==> src/rtl/gray_alu_scheduler.sv <==
// Round-robin arbiter that shares one grayALU between two valid/ready requesters and returns
// tagged results. Optional macro GRAY_RESULT_DECODE_EN converts the Gray result to binary at capture.
module gray_alu_scheduler #(
  parameter int unsigned DATA_W  = 8,
  parameter int unsigned SEL_W   = 4,
  parameter int unsigned ALU_LAT = 1
) (
  input  logic              clk,
  input  logic              rst_n,
  input  logic              req0_valid,
  output logic              req0_ready,
  input  logic [DATA_W-1:0] req0_a,
  input  logic [DATA_W-1:0] req0_b,
  input  logic [SEL_W-1:0]  req0_sel,
  input  logic              req1_valid,
  output logic              req1_ready,
  input  logic [DATA_W-1:0] req1_a,
  input  logic [DATA_W-1:0] req1_b,
  input  logic [SEL_W-1:0]  req1_sel,
  output logic [DATA_W-1:0] alu_a,
  output logic [DATA_W-1:0] alu_b,
  output logic [SEL_W-1:0]  alu_select,
  output logic              alu_enable,
  input  logic [DATA_W-1:0] alu_result,
  input  logic [3:0]        alu_flags,
  output logic              rsp_valid,
  input  logic              rsp_ready,
  output logic              rsp_id,
  output logic [DATA_W-1:0] rsp_result,
  output logic [3:0]        rsp_flags,
  output logic              busy
);

  localparam int unsigned CntW = 4;

  typedef enum logic [1:0] {StIdle, StIssue, StWait, StResp} state_e;

  state_e              state_q, state_d;
  logic                rr_q, rr_d;
  logic                id_q, id_d;
  logic [CntW-1:0]     cnt_q, cnt_d;
  logic [DATA_W-1:0]   alu_a_q, alu_a_d, alu_b_q, alu_b_d;
  logic [SEL_W-1:0]    alu_sel_q, alu_sel_d;
  logic                alu_en_q, alu_en_d;
  logic                rsp_id_q, rsp_id_d;
  logic [DATA_W-1:0]   rsp_result_q, rsp_result_d;
  logic [3:0]          rsp_flags_q, rsp_flags_d;
  logic                gnt_any, gnt_id;
  logic [DATA_W-1:0]   cap_result;

  // Pointer only breaks ties; a lone requester always wins.
  always_comb begin
    gnt_any = req0_valid | req1_valid;
    gnt_id  = (req0_valid && req1_valid) ? rr_q : req1_valid;
  end

  // Gated with rst_n so no ready can be seen while reset is asserted.
  assign req0_ready = rst_n && (state_q == StIdle) && gnt_any && !gnt_id;
  assign req1_ready = rst_n && (state_q == StIdle) && gnt_any && gnt_id;

`ifdef GRAY_RESULT_DECODE_EN
  always_comb begin
    cap_result = '0;
    for (int i = 0; i < int'(DATA_W); i++) begin
      cap_result[i] = ^(alu_result >> i);
    end
  end
`else
  assign cap_result = alu_result;
`endif

  always_comb begin
    state_d      = state_q;
    rr_d         = rr_q;
    id_d         = id_q;
    cnt_d        = cnt_q;
    alu_a_d      = alu_a_q;
    alu_b_d      = alu_b_q;
    alu_sel_d    = alu_sel_q;
    alu_en_d     = alu_en_q;
    rsp_id_d     = rsp_id_q;
    rsp_result_d = rsp_result_q;
    rsp_flags_d  = rsp_flags_q;
    unique case (state_q)
      StIdle: begin
        if (gnt_any) begin
          alu_a_d   = gnt_id ? req1_a : req0_a;
          alu_b_d   = gnt_id ? req1_b : req0_b;
          alu_sel_d = gnt_id ? req1_sel : req0_sel;
          id_d      = gnt_id;
          alu_en_d  = 1'b1;
          cnt_d     = CntW'(ALU_LAT - 1);
          state_d   = StIssue;
        end
      end
      // The issue cycle already counts toward the latency, so ALU_LAT=1 captures here.
      StIssue, StWait: begin
        if (cnt_q == '0) begin
          rsp_result_d = cap_result;
          rsp_flags_d  = alu_flags;
          rsp_id_d     = id_q;
          alu_en_d     = 1'b0;
          state_d      = StResp;
        end else begin
          cnt_d   = cnt_q - 1'b1;
          state_d = StWait;
        end
      end
      StResp: begin
        if (rsp_ready) begin
          rr_d    = ~rsp_id_q;
          state_d = StIdle;
        end
      end
      default: state_d = StIdle;
    endcase
  end

  always_ff @(posedge clk or negedge rst_n) begin
    if (!rst_n) begin
      state_q      <= StIdle;
      rr_q         <= 1'b0;
      id_q         <= 1'b0;
      cnt_q        <= '0;
      alu_a_q      <= '0;
      alu_b_q      <= '0;
      alu_sel_q    <= '0;
      alu_en_q     <= 1'b0;
      rsp_id_q     <= 1'b0;
      rsp_result_q <= '0;
      rsp_flags_q  <= '0;
    end else begin
      state_q      <= state_d;
      rr_q         <= rr_d;
      id_q         <= id_d;
      cnt_q        <= cnt_d;
      alu_a_q      <= alu_a_d;
      alu_b_q      <= alu_b_d;
      alu_sel_q    <= alu_sel_d;
      alu_en_q     <= alu_en_d;
      rsp_id_q     <= rsp_id_d;
      rsp_result_q <= rsp_result_d;
      rsp_flags_q  <= rsp_flags_d;
    end
  end

  assign alu_a      = alu_a_q;
  assign alu_b      = alu_b_q;
  assign alu_select = alu_sel_q;
  assign alu_enable = alu_en_q;
  assign rsp_valid  = (state_q == StResp);
  assign rsp_id     = rsp_id_q;
  assign rsp_result = rsp_result_q;
  assign rsp_flags  = rsp_flags_q;
  assign busy       = (state_q != StIdle);

endmodule

==> config.mk <==
export PLATFORM = ihp-sg13g2
export DESIGN_NAME = gray_alu_scheduler
export DESIGN_NICKNAME = d
export VERILOG_FILES = /design/src/rtl/gray_alu_scheduler.sv
export SDC_FILE = /design/constraint.sdc
export NUM_CORES = 1
export LEC_CHECK = 0
export ABC_AREA = 1
export BUFFER_PORTS_ARGS = -buffer_cell sg13g2_buf_2
export CORE_MARGIN = 20
export CORE_UTILIZATION = 40
export DETAILED_ROUTE_END_ITERATION = 12
export PLACE_DENSITY = 0.69
export SETUP_SLACK_MARGIN = 0.02
export SLEW_MARGIN = 5
export SYNTH_ARGS = -nofsm -noshare
export SYNTH_HDL_FRONTEND = slang
export SYNTH_SLANG_ARGS = --single-unit
==> constraint.sdc <==
create_clock -name clk -period 1.08 [get_ports clk]
set_clock_uncertainty 0.05 [all_clocks]
set_input_delay 0.054 -clock clk [delete_from_list [all_inputs] [get_ports clk]]
set_output_delay 0.054 -clock clk [all_outputs]
set_load 0.01 [all_outputs]
**Word level (Yosys, flattened, before mapping)**

Cells that the tools add are included.

- Bits of input ports: 57
- Output and inout bits: 38
- Flip-flop bits (word level): 42

- Reduce and logical (&&, ||, !) cells: 17
- Bitwise operators: 2
- Add/sub/neg operators: 1
- Multiplexer cells: 14
- Equal/unequal tests: 7

Operator list:

| operator | count |
|---|---|
| $mux W8 | 2 |
| $mux W4 | 3 |
| $pmux W4 S2 | 1 |
| $reduce_and A2 Y1 | 4 |
| $ne A2 B2 Y1 const B | 3 |
| $pmux W2 S3 | 1 |
| $reduce_and A3 Y1 | 2 |
| $logic_and A1 B1 Y1 | 5 |
| $eq A2 B2 Y1 const B | 2 |
| $logic_not A4 Y1 | 1 |
| $mux W1 | 4 |
| $mux W2 | 2 |
| $reduce_bool A2 Y1 | 2 |
| $sub A4 B1 Y4 const B | 1 |
| $eq A2 B1 Y1 const B | 1 |
| $logic_not A2 Y1 | 1 |
| $ne A2 B1 Y1 const B | 1 |
| $pmux W1 S2 | 1 |
| $reduce_or A2 Y1 | 1 |
| $logic_not A1 Y1 | 1 |
| $not A1 Y1 | 1 |
| $or A1 B1 Y1 | 1 |

**Logic depth before layout (Yosys ltp)**

Gate-level depths: netlist of run 1.

- Word-level depth: 4
- Depth in mapped cells: 7

**Least setup slack after synthesis of run 1**

OpenSTA, ideal clock, no wires.

- Path type: register to register
- Start point: register cnt_q[0]
- End point: register rsp_flags_q[3] (netlist: rsp_flags[3])
- Data arrival time: 0.758 ns
- Path slack: 0.146 ns
- Required time: 0.904 ns
- Clock period less this slack: 0.934 ns
- Cell stages (with the launch flop): 7
- Library setup time: 0.126 ns
- Path buffers: 1
- Path through: dfrbpq_1 > nor2_2 > nand3_1 > nor2_2 > buf_8 > nand2_2 > o21ai_1

- Cells in the longest elaborated chain, start to end: 2

RTL lines:

| item | line | source |
|---|---|---|
| from (decl) | 41 | `logic [CntW-1:0] cnt_q, cnt_d;` |
| from (signal assigned) | 136 | `cnt_q <= cnt_d;` |
| $logic_not A4 Y1 | 98 | `if (cnt_q == '0) begin` |
| $reduce_and A2 Y1 (no line) | n/a |  |
| to (signal assigned) | 143 | `rsp_flags_q <= rsp_flags_d;` |
| to (decl) | 47 | `logic [3:0] rsp_flags_q, rsp_flags_d;` |

No other way between the ends.
A chain may end at the register's enable or synchronous reset.

**Final worst setup path of run 1**

- Start point: register rr_q
- End point: output req0_ready

- Cells in the longest elaborated chain, start to end: 3

RTL lines:

| item | line | source |
|---|---|---|
| from (decl) | 39 | `logic rr_q, rr_d;` |
| from (signal assigned) | 134 | `rr_q <= rr_d;` |
| $mux W1 | 54 | `gnt_id = (req0_valid && req1_valid) ? rr_q : req1_valid;` |
| $logic_not A1 Y1 | 58 | `assign req0_ready = rst_n && (state_q == StIdle) && gnt_any && !gnt_id;` |
| $logic_and A1 B1 Y1 | 58 |  |
| to (decl) | 11 | `output logic req0_ready,` |

No other way between the ends.

==> results of run 1 <==
registers in the layout, indices dropped and copies added, names as in the netlist:
register    count
id_q            1
rsp_id          1
state_q         2
alu_b           8
alu_enable      1
rsp_flags       4
cnt_q           4
alu_select      4
alu_a           8
rsp_result      8
rr_q            1
report_power, final:
part           switching (mW)  internal (mW)
Sequential              0.257           3.15
Clock                   0.345          0.323
Combinational            1.21           1.09
Total                    1.81           4.56
area by class of cell:
| cell class | count | share of cell area |
|---|---|---|
| multi-input cells | 145 | 0.221 |
| inverters | 22 | 0.0231 |
| clock inverters | 6 | 0.00586 |
| clock buffers | 9 | 0.0234 |
| repair buffers | 180 | 0.357 |
| flip-flops and latches | 42 | 0.370 |
through the flow:
stage          TNS [ps]  std cells  setup WS, ps  total power [mW]
5_1_grt           -27.6        404         -27.6              6.75
3_5_place_dp      -9.42        331         -9.42              5.40
2_1_floorplan         0        220           146              4.53
4_1_cts               0        396          25.2              6.22
3_3_place_gp          0        331          35.5              5.34
6_report              0        404          78.7              6.37
tightest hold or removal path, delay by kind of cell:
| family | cells | cell delay (ps) |
|---|---|---|
| buffers and inverters | 1 | 60 |
| AOI/OAI and AO/OA | 2 | 140 |
cell usage after synthesis (3+ instances only):
cell | n | area share
nor2_1 | 26 | 0.054
dfrbpq_1 | 42 | 0.58
nand3_1 | 4 | 0.010
nand2_2 | 6 | 0.019
buf_2 | 5 | 0.013
a21oi_1 | 42 | 0.11
o21ai_1 | 18 | 0.046
nor2_2 | 3 | 0.0093
inv_1 | 20 | 0.031
buf_1 | 4 | 0.0082
nand2_1 | 41 | 0.084
cells by family after synthesis:
| group | count (synthesis) | share of synthesized area |
|---|---|---|
| AO/OA/AOI/OAI | 60 | 0.155 |
| buffers and inverters | 33 | 0.0696 |
| XOR/XNOR | 1 | 0.00412 |
| flip-flops | 42 | 0.584 |
| AND/OR/NAND/NOR | 84 | 0.188 |
how the worst max path moves through the flow:
| stage | start | to | slack (ps) | cells after the start |
|---|---|---|---|---|
| final | rr_q | req0_ready | 80 | 5 |
| after global placement | cnt_q[0] | rsp_id | 40 | 6 |
| after detailed placement | cnt_q[0] | rsp_id | -9 | 6 |
| after CTS | rr_q | req1_ready | 30 | 6 |
| after global routing | rr_q | req0_ready | -30 | 5 |
| after floorplan | cnt_q[0] | rsp_flags[3] | 150 | 6 |
what timing repair did:
item                                   4_1_cts  5_1_grt
setup endpoints to repair                   13       37
pin swaps                                    1        3
cloned                                       0        0
endpoints found under the hold margin       34        3
gates resized for setup                      4       13
hold buffers                                45        3
setup buffers                                5        5
metal layers:
layer	up-vias	track usage	share of wire	wire length, um
Metal5	-	0	0	0
Metal4	0	0	0.028	272
Metal3	60	0.108	0.44	4270
Metal2	899	0.192	0.54	5250
Metal1	1102	-	-	-
==> results.ini, run 1 <==
[worst_hold_path]
hp-class = in -> reg
min_path_cells = 3
hold_end = alu_select[0]
hp-start = req0_sel[0]

[grt]
grt_max_degree = 9
antenna_found_initial = 0
grt.overflow.total = 0
track_usage = 0.0723
grt_pass1_wl_mm = 14.0
grt_pass1_vias = 2063

[worst_setup_path]
crit_buf_inv = 3
cp_max_fo = 6
rr_worst_depth = 7
worst_setup_path_start_kind = register
max_stage_delay_ps = 190
worstPathRequired_ps = 980
critPathCaptureType = primary output
critPathKind = reg -> out
crit_chain = o21ai_1 -> inv_2 -> buf_4 -> nor3_2 -> buf_2
cp_slowest_cell = dfrbpq_2
crit_family = buffers and inverters
reg2reg_slack_ps = 80
r2r-end = cnt_q[0]
worst_ep_arrival_time_ps = 900
r2r_start = state_q[0]

[place]
portBuffers = 94
placed_area_um2 = 4480
gp_congestion = 0.541
dp_hpwl_mm = 6.89

[sta]
whs_ps = 10.2
max-slew-margin-rel = 0.909
setup_viol = 0
hold_viol = 0
fin_crit_sh = 0.927
period_minus_slack_ps = 1000
finalMaxSlewViolations = 0
fmax_ghz = 0.999
rsz0062_at_grt = yes
worst_pin_slew_ps = 227
drv_fanout = 0

[drt]
wl_per_cell_um = 24.2
drt_first_pass_iters = 4
via_per_inst = 5.10
routed_wl_mm = 9.79
num_vias = 2061
final_antenna_net_count = 0
dr.first_iter.drc_count = 135
drc = 0

[synth]
yosys_warnings = 1
netlist_area_um2 = 3520
syn_avg_cell_area_um2 = 16.0
ys.flop_type = dfrbpq_1
synth_seq_cells = 42
syn_inst = 220
synth.net_count = 277
ys_seq_area_frac = 0.584
post_synth_num_cell_types = 17

[layout]
fin_nets = 457
drive_above_1_share = 0.342
seq_area_um2 = 2060
diodes = 0
final_area_um2 = 5580
area_growth_pct = 58.4
fill_cells = 422
layout_commonest_cell = buf_2
multi_input_area_um2 = 1230
layout_common_cells = buf_2, dlygate4sd3_1, a21oi_1
fin_util = 0.657

[clocking]
clk_latency_ps = 230
clk_pin_slew_ps = 40
cts_buffers = 9
cts.htree.levels = 3
cts_root_buffer = buf_4
cts_max_path_buffers = 2
clkSinkCount = 42
cts_tree = done

[die]
start_util = 0.415
ios = 95
die_area_um2 = 17900
nWellTaps = 0
die_height_um = 134
chipWidth_um = 134
rows = 24
core-area_um2 = 8490

[pwr]
leakagePower_nw = 228
ir_drop_uv = 10000
powerDensity_nw_per_um2 = 1140

[run_status]
status = completed

[run]
maxCapViolCount = 0

(Power assumes the default switching activity.)
==> inputs of run 2 (changes only) <==
==> constraint.sdc (replaced) <==
create_clock -name clk -period 1.08 [get_ports clk]
set_clock_uncertainty 0.05 [all_clocks]
set_input_delay 0.216 -clock clk [delete_from_list [all_inputs] [get_ports clk]]
set_output_delay 0.216 -clock clk [all_outputs]
set_load 0.01 [all_outputs]
==> results.ini, run 2 (synthesis results as in run 1) <==
[grt]
grt_pass1_vias = 1904
grt.overflow.total = 0
grt_max_degree = 9
track_usage = 0.0625
antenna_found_initial = 0
grt_pass1_wl_mm = 12.1

[drt]
wl_per_cell_um = 23.2
drt_first_pass_iters = 4
routed_wl_mm = 8.29
via_per_inst = 5.03
drc = 0
dr.first_iter.drc_count = 67
final_antenna_net_count = 0
num_vias = 1800

[place]
placed_area_um2 = 4530
gp_congestion = 0.535
portBuffers = 94
dp_hpwl_mm = 6.85
dp_cells = 334

[die]
core-area_um2 = 8490
chipWidth_um = 134
die_area_um2 = 17900
rows = 24
ios = 95
start_util = 0.415
die_height_um = 134
nWellTaps = 0

[layout]
diodes = 0
layout_commonest_cell = buf_2
final_area_um2 = 4820
area_growth_pct = 36.8
layout_common_cells = buf_2, a21oi_1, nand2_1, dfrbpq_1
fin_nets = 411
drive_above_1_share = 0.385
final_cells = 358

[sta]
hold_viol = 0
worst_pin_slew_ps = 248
drv_fanout = 0
max-slew-margin-rel = 0.901
period_minus_slack_ps = 1090
rsz0062_at_grt = yes
whs_ps = 102
setup_ws_ps = -9.07
setup_viol = 1
fin_crit_sh = 1.01
fmax_ghz = 0.918
finalMaxSlewViolations = 0

[pwr]
ir_drop_uv = 10200
powerDensity_nw_per_um2 = 1280
leakagePower_nw = 255
finalPower_mw = 6.19

[worst_setup_path]
rr_worst_depth = 8
r2r-end = alu_b[0]
crit_chain = o21ai_1 -> inv_2 -> nor3_2 -> buf_2
critPathCaptureType = primary output
worst_setup_path_start_kind = register
critPathKind = reg -> out
worstPathRequired_ps = 810
reg2reg_slack_ps = 90
max_stage_delay_ps = 190
cp_max_fo = 4
worst_ep_arrival_time_ps = 820
r2r_start = rr_q
cp_slowest_cell = dfrbpq_2

[clocking]
cts_max_path_buffers = 2
clkSinkCount = 42
cts_tree = done
cts.htree.levels = 3
cts_buffers = 9
hold_buffers = 0
cts_root_buffer = buf_4
clk_pin_slew_ps = 40
clk_latency_ps = 220

[worst_hold_path]
min_path_cells = 3
hp-start = alu_flags[3]
hold_end = rsp_flags[3]
hp-class = in -> reg

[run_status]
failed_checks = setup timing
status = finished with violations

[run]
maxCapViolCount = 0

run 2: changes by cell type in the layout (fill, tap and decap cells not counted), sizes merged:
cell / previous run / this run
dlygate4sd3: 48 / 0
buf: 141 / 143
run 2: report_power, final:
part,total [mW],switching [mW],internal (mW)
clock,0.672,0.349,0.323
sequential,3.38,0.234,3.14
combinational,2.14,1.15,0.987
run 2: worst max-delay path by stage:
stage / startpoint / end / cells after the start
final: rr_q / req0_ready / 4
after global routing: rr_q / req0_ready / 4
after floorplan: req0_valid / req0_ready / 5
after global placement: req0_valid / alu_b[2] / 7
after CTS: state_q[1] / req0_ready / 5
after detailed placement: req0_valid / alu_b[0] / 7
run 2: final cells by class:
type                       instances  area [um^2]
fill                             491         3670
sequential                        42         2060
timing repair buffer             134         1240
multi-input combinational        145         1230
clock buffer                       9          131
inverter                          22          125
clock inverter                     6         32.7
run 2: layer usage:
layer | up-vias | wire length, um | GRT usage
Metal1 | 1012 | - | -
Metal2 | 768 | 3980 | 0.139
Metal3 | 20 | 4180 | 0.113
Metal4 | 0 | 130 | 0.00134
Metal5 | - | 0 | 0
run 2: worst max-delay path: cells and delay by family (launching register included):
kind	cells	cell delay, ps
compound gates	1	140
buf+inv	2	190
flops	1	190
simple gates	1	90
run 2: through the flow:
| step | worst slack (ps) | TNS (ps) | utilization |
|---|---|---|---|
| floorplan | 105 | 0 | - |
| finish | -9.07 | -9.07 | 0.568 |
| detailed placement | 39.4 | 0 | 0.533 |
| global route | -73.0 | -139 | 0.568 |
| CTS | -3.78 | -4.69 | 0.559 |
| global placement | 53.5 | 0 | 0.533 |
run 2: repair_timing:
item                       in CTS  in global routing
setup endpoints to repair       2                 30
setup buffers                   6                  3
pin swaps                       3                  2
gates resized for setup         4                  9
==> inputs of run 3 (changes only) <==
--- a/config.mk
+++ b/config.mk
@@ -11,6 +11,7 @@
 export CORE_UTILIZATION = 40
 export DETAILED_ROUTE_END_ITERATION = 12
 export PLACE_DENSITY = 0.69
+export RECOVER_POWER = 25
 export SETUP_SLACK_MARGIN = 0.02
 export SLEW_MARGIN = 5
 export SYNTH_ARGS = -nofsm -noshare
==> results.ini, run 3 (synthesis results as in run 1) <==
[clocking]
cts_buffers = 9
hold_buffers = 0
clk_pin_slew_ps = 40
cts.htree.levels = 3
cts_root_buffer = buf_4
cts_tree = done
cts_max_path_buffers = 2
clk_latency_ps = 220
clkSinkCount = 42

[drt]
drt_first_pass_iters = 4
via_per_inst = 5.03
drc = 0
dr.first_iter.drc_count = 67
wl_per_cell_um = 23.2
num_vias = 1800
routed_wl_mm = 8.29
final_antenna_net_count = 0

[layout]
final_cells = 358
final_area_um2 = 4820
layout_common_cells = buf_2, a21oi_1, nand2_1, dfrbpq_1
drive_above_1_share = 0.383
fin_util = 0.567
fill_cells = 490
layout_commonest_cell = buf_2
fin_nets = 411
area_growth_pct = 36.8
diodes = 0

[die]
nWellTaps = 0
chipWidth_um = 134
die_height_um = 134
rows = 24
die_area_um2 = 17900
start_util = 0.415
ios = 95
core-area_um2 = 8490

[grt]
antenna_found_initial = 0
track_usage = 0.0625
busiest_layer = Metal2
grt_pass1_wl_mm = 12.1
grt_use_metal2 = 0.139
use_metal4 = 0.00134
grt.overflow.total = 0
grt_pass1_vias = 1904
grt_max_degree = 9
metal3_usage = 0.113

[worst_setup_path]
critPathKind = reg -> out
max_stage_delay_ps = 190
crit_chain = o21ai_1 -> inv_2 -> nor3_2 -> buf_2
critPathCaptureType = primary output
worst_setup_path_start_kind = register
worst_ep_arrival_time_ps = 820
worstPathRequired_ps = 810
cp_max_fo = 4
crit_buf_inv = 2
cp_slowest_cell = dfrbpq_2
reg2reg_slack_ps = 90
crit_family = flip-flops

[sta]
rsz0062_at_grt = yes
setup_viol = 1
finalMaxSlewViolations = 0
whs_ps = 102
setup_ws_ps = -9.07
drv_fanout = 0
period_minus_slack_ps = 1090
max-slew-margin-rel = 0.901
fin_crit_sh = 1.01
worst_pin_slew_ps = 249
fmax_ghz = 0.918
hold_viol = 0
tns_ps = -9.07

[pwr]
finalPower_mw = 6.19
powerDensity_nw_per_um2 = 1280
leakagePower_nw = 255
ir_drop_uv = 10200

[run_status]
status = finished with violations
failed_checks = setup timing

[place]
pre_cts_ws_ps = 39.4
dp_hpwl_mm = 6.85
placed_area_um2 = 4530
gp_congestion = 0.535
portBuffers = 94
dp_cells = 334

[run]
maxCapViolCount = 0

[worst_hold_path]
hp-class = in -> reg

[run 3: cell count changes in the layout (fill, tap and decap cells not counted)]
cell / previous run / this run
buf_2: 106 / 105
buf_1: 22 / 23
[run 3: worst register-to-register path, stage delays in order (launching register included)]
cell	delay, ps
dfrbpq_2	190
o21ai_1	90
inv_2	60
buf_1	80
buf_1	70
buf_4	110
buf_8	80
nand2_1	50
a21oi_1	80
[run 3: routing by layer]
| layer | share of wire | vias up | routed length [um] |
|---|---|---|---|
| Metal2 | 0.48 | 768 | 3980 |
| Metal3 | 0.50 | 20 | 4180 |
| Metal1 | - | 1012 | - |
| Metal5 | 0 | - | 0 |
| Metal4 | 0.016 | 0 | 130 |
[run 3: path summary, 6_finish.rpt]
kind,start,to,cells after the start
worst max-delay path,rr_q,req0_ready,4
worst min-delay path,alu_flags[3],rsp_flags[3],3
worst max register to register,rr_q,alu_b[0],8
worst min register to register,cnt_q[3],cnt_q[3],2
max in group asynchronous,rst_n,rsp_result[7],3
min in group asynchronous,rst_n,alu_enable,2
[run 3: timing repair]
| item | 4_1_cts | 5_1_grt |
|---|---|---|
| gates resized for setup | 4 | 9 |
| endpoints found under the hold margin | 0 | 0 |
| pin swaps | 3 | 2 |
| setup buffers | 6 | 3 |
| setup endpoints to repair | 2 | 30 |
[run 3: layout make-up]
cell class	count	area [um^2]	area share
Inverter	22	125	0.0260
Clock inverter	6	32.7	0.00678
Sequential cell	42	2060	0.428
Multi-Input combinational cell	145	1230	0.256
Clock buffer	9	131	0.0271
Timing Repair Buffer	134	1230	0.256
[run 3: where the power goes]
| group | switching [mW] | internal (mW) | total [mW] |
|---|---|---|---|
| clock | 0.349 | 0.323 | 0.672 |
| combinational | 1.15 | 0.987 | 2.14 |
| sequential | 0.234 | 3.14 | 3.38 |
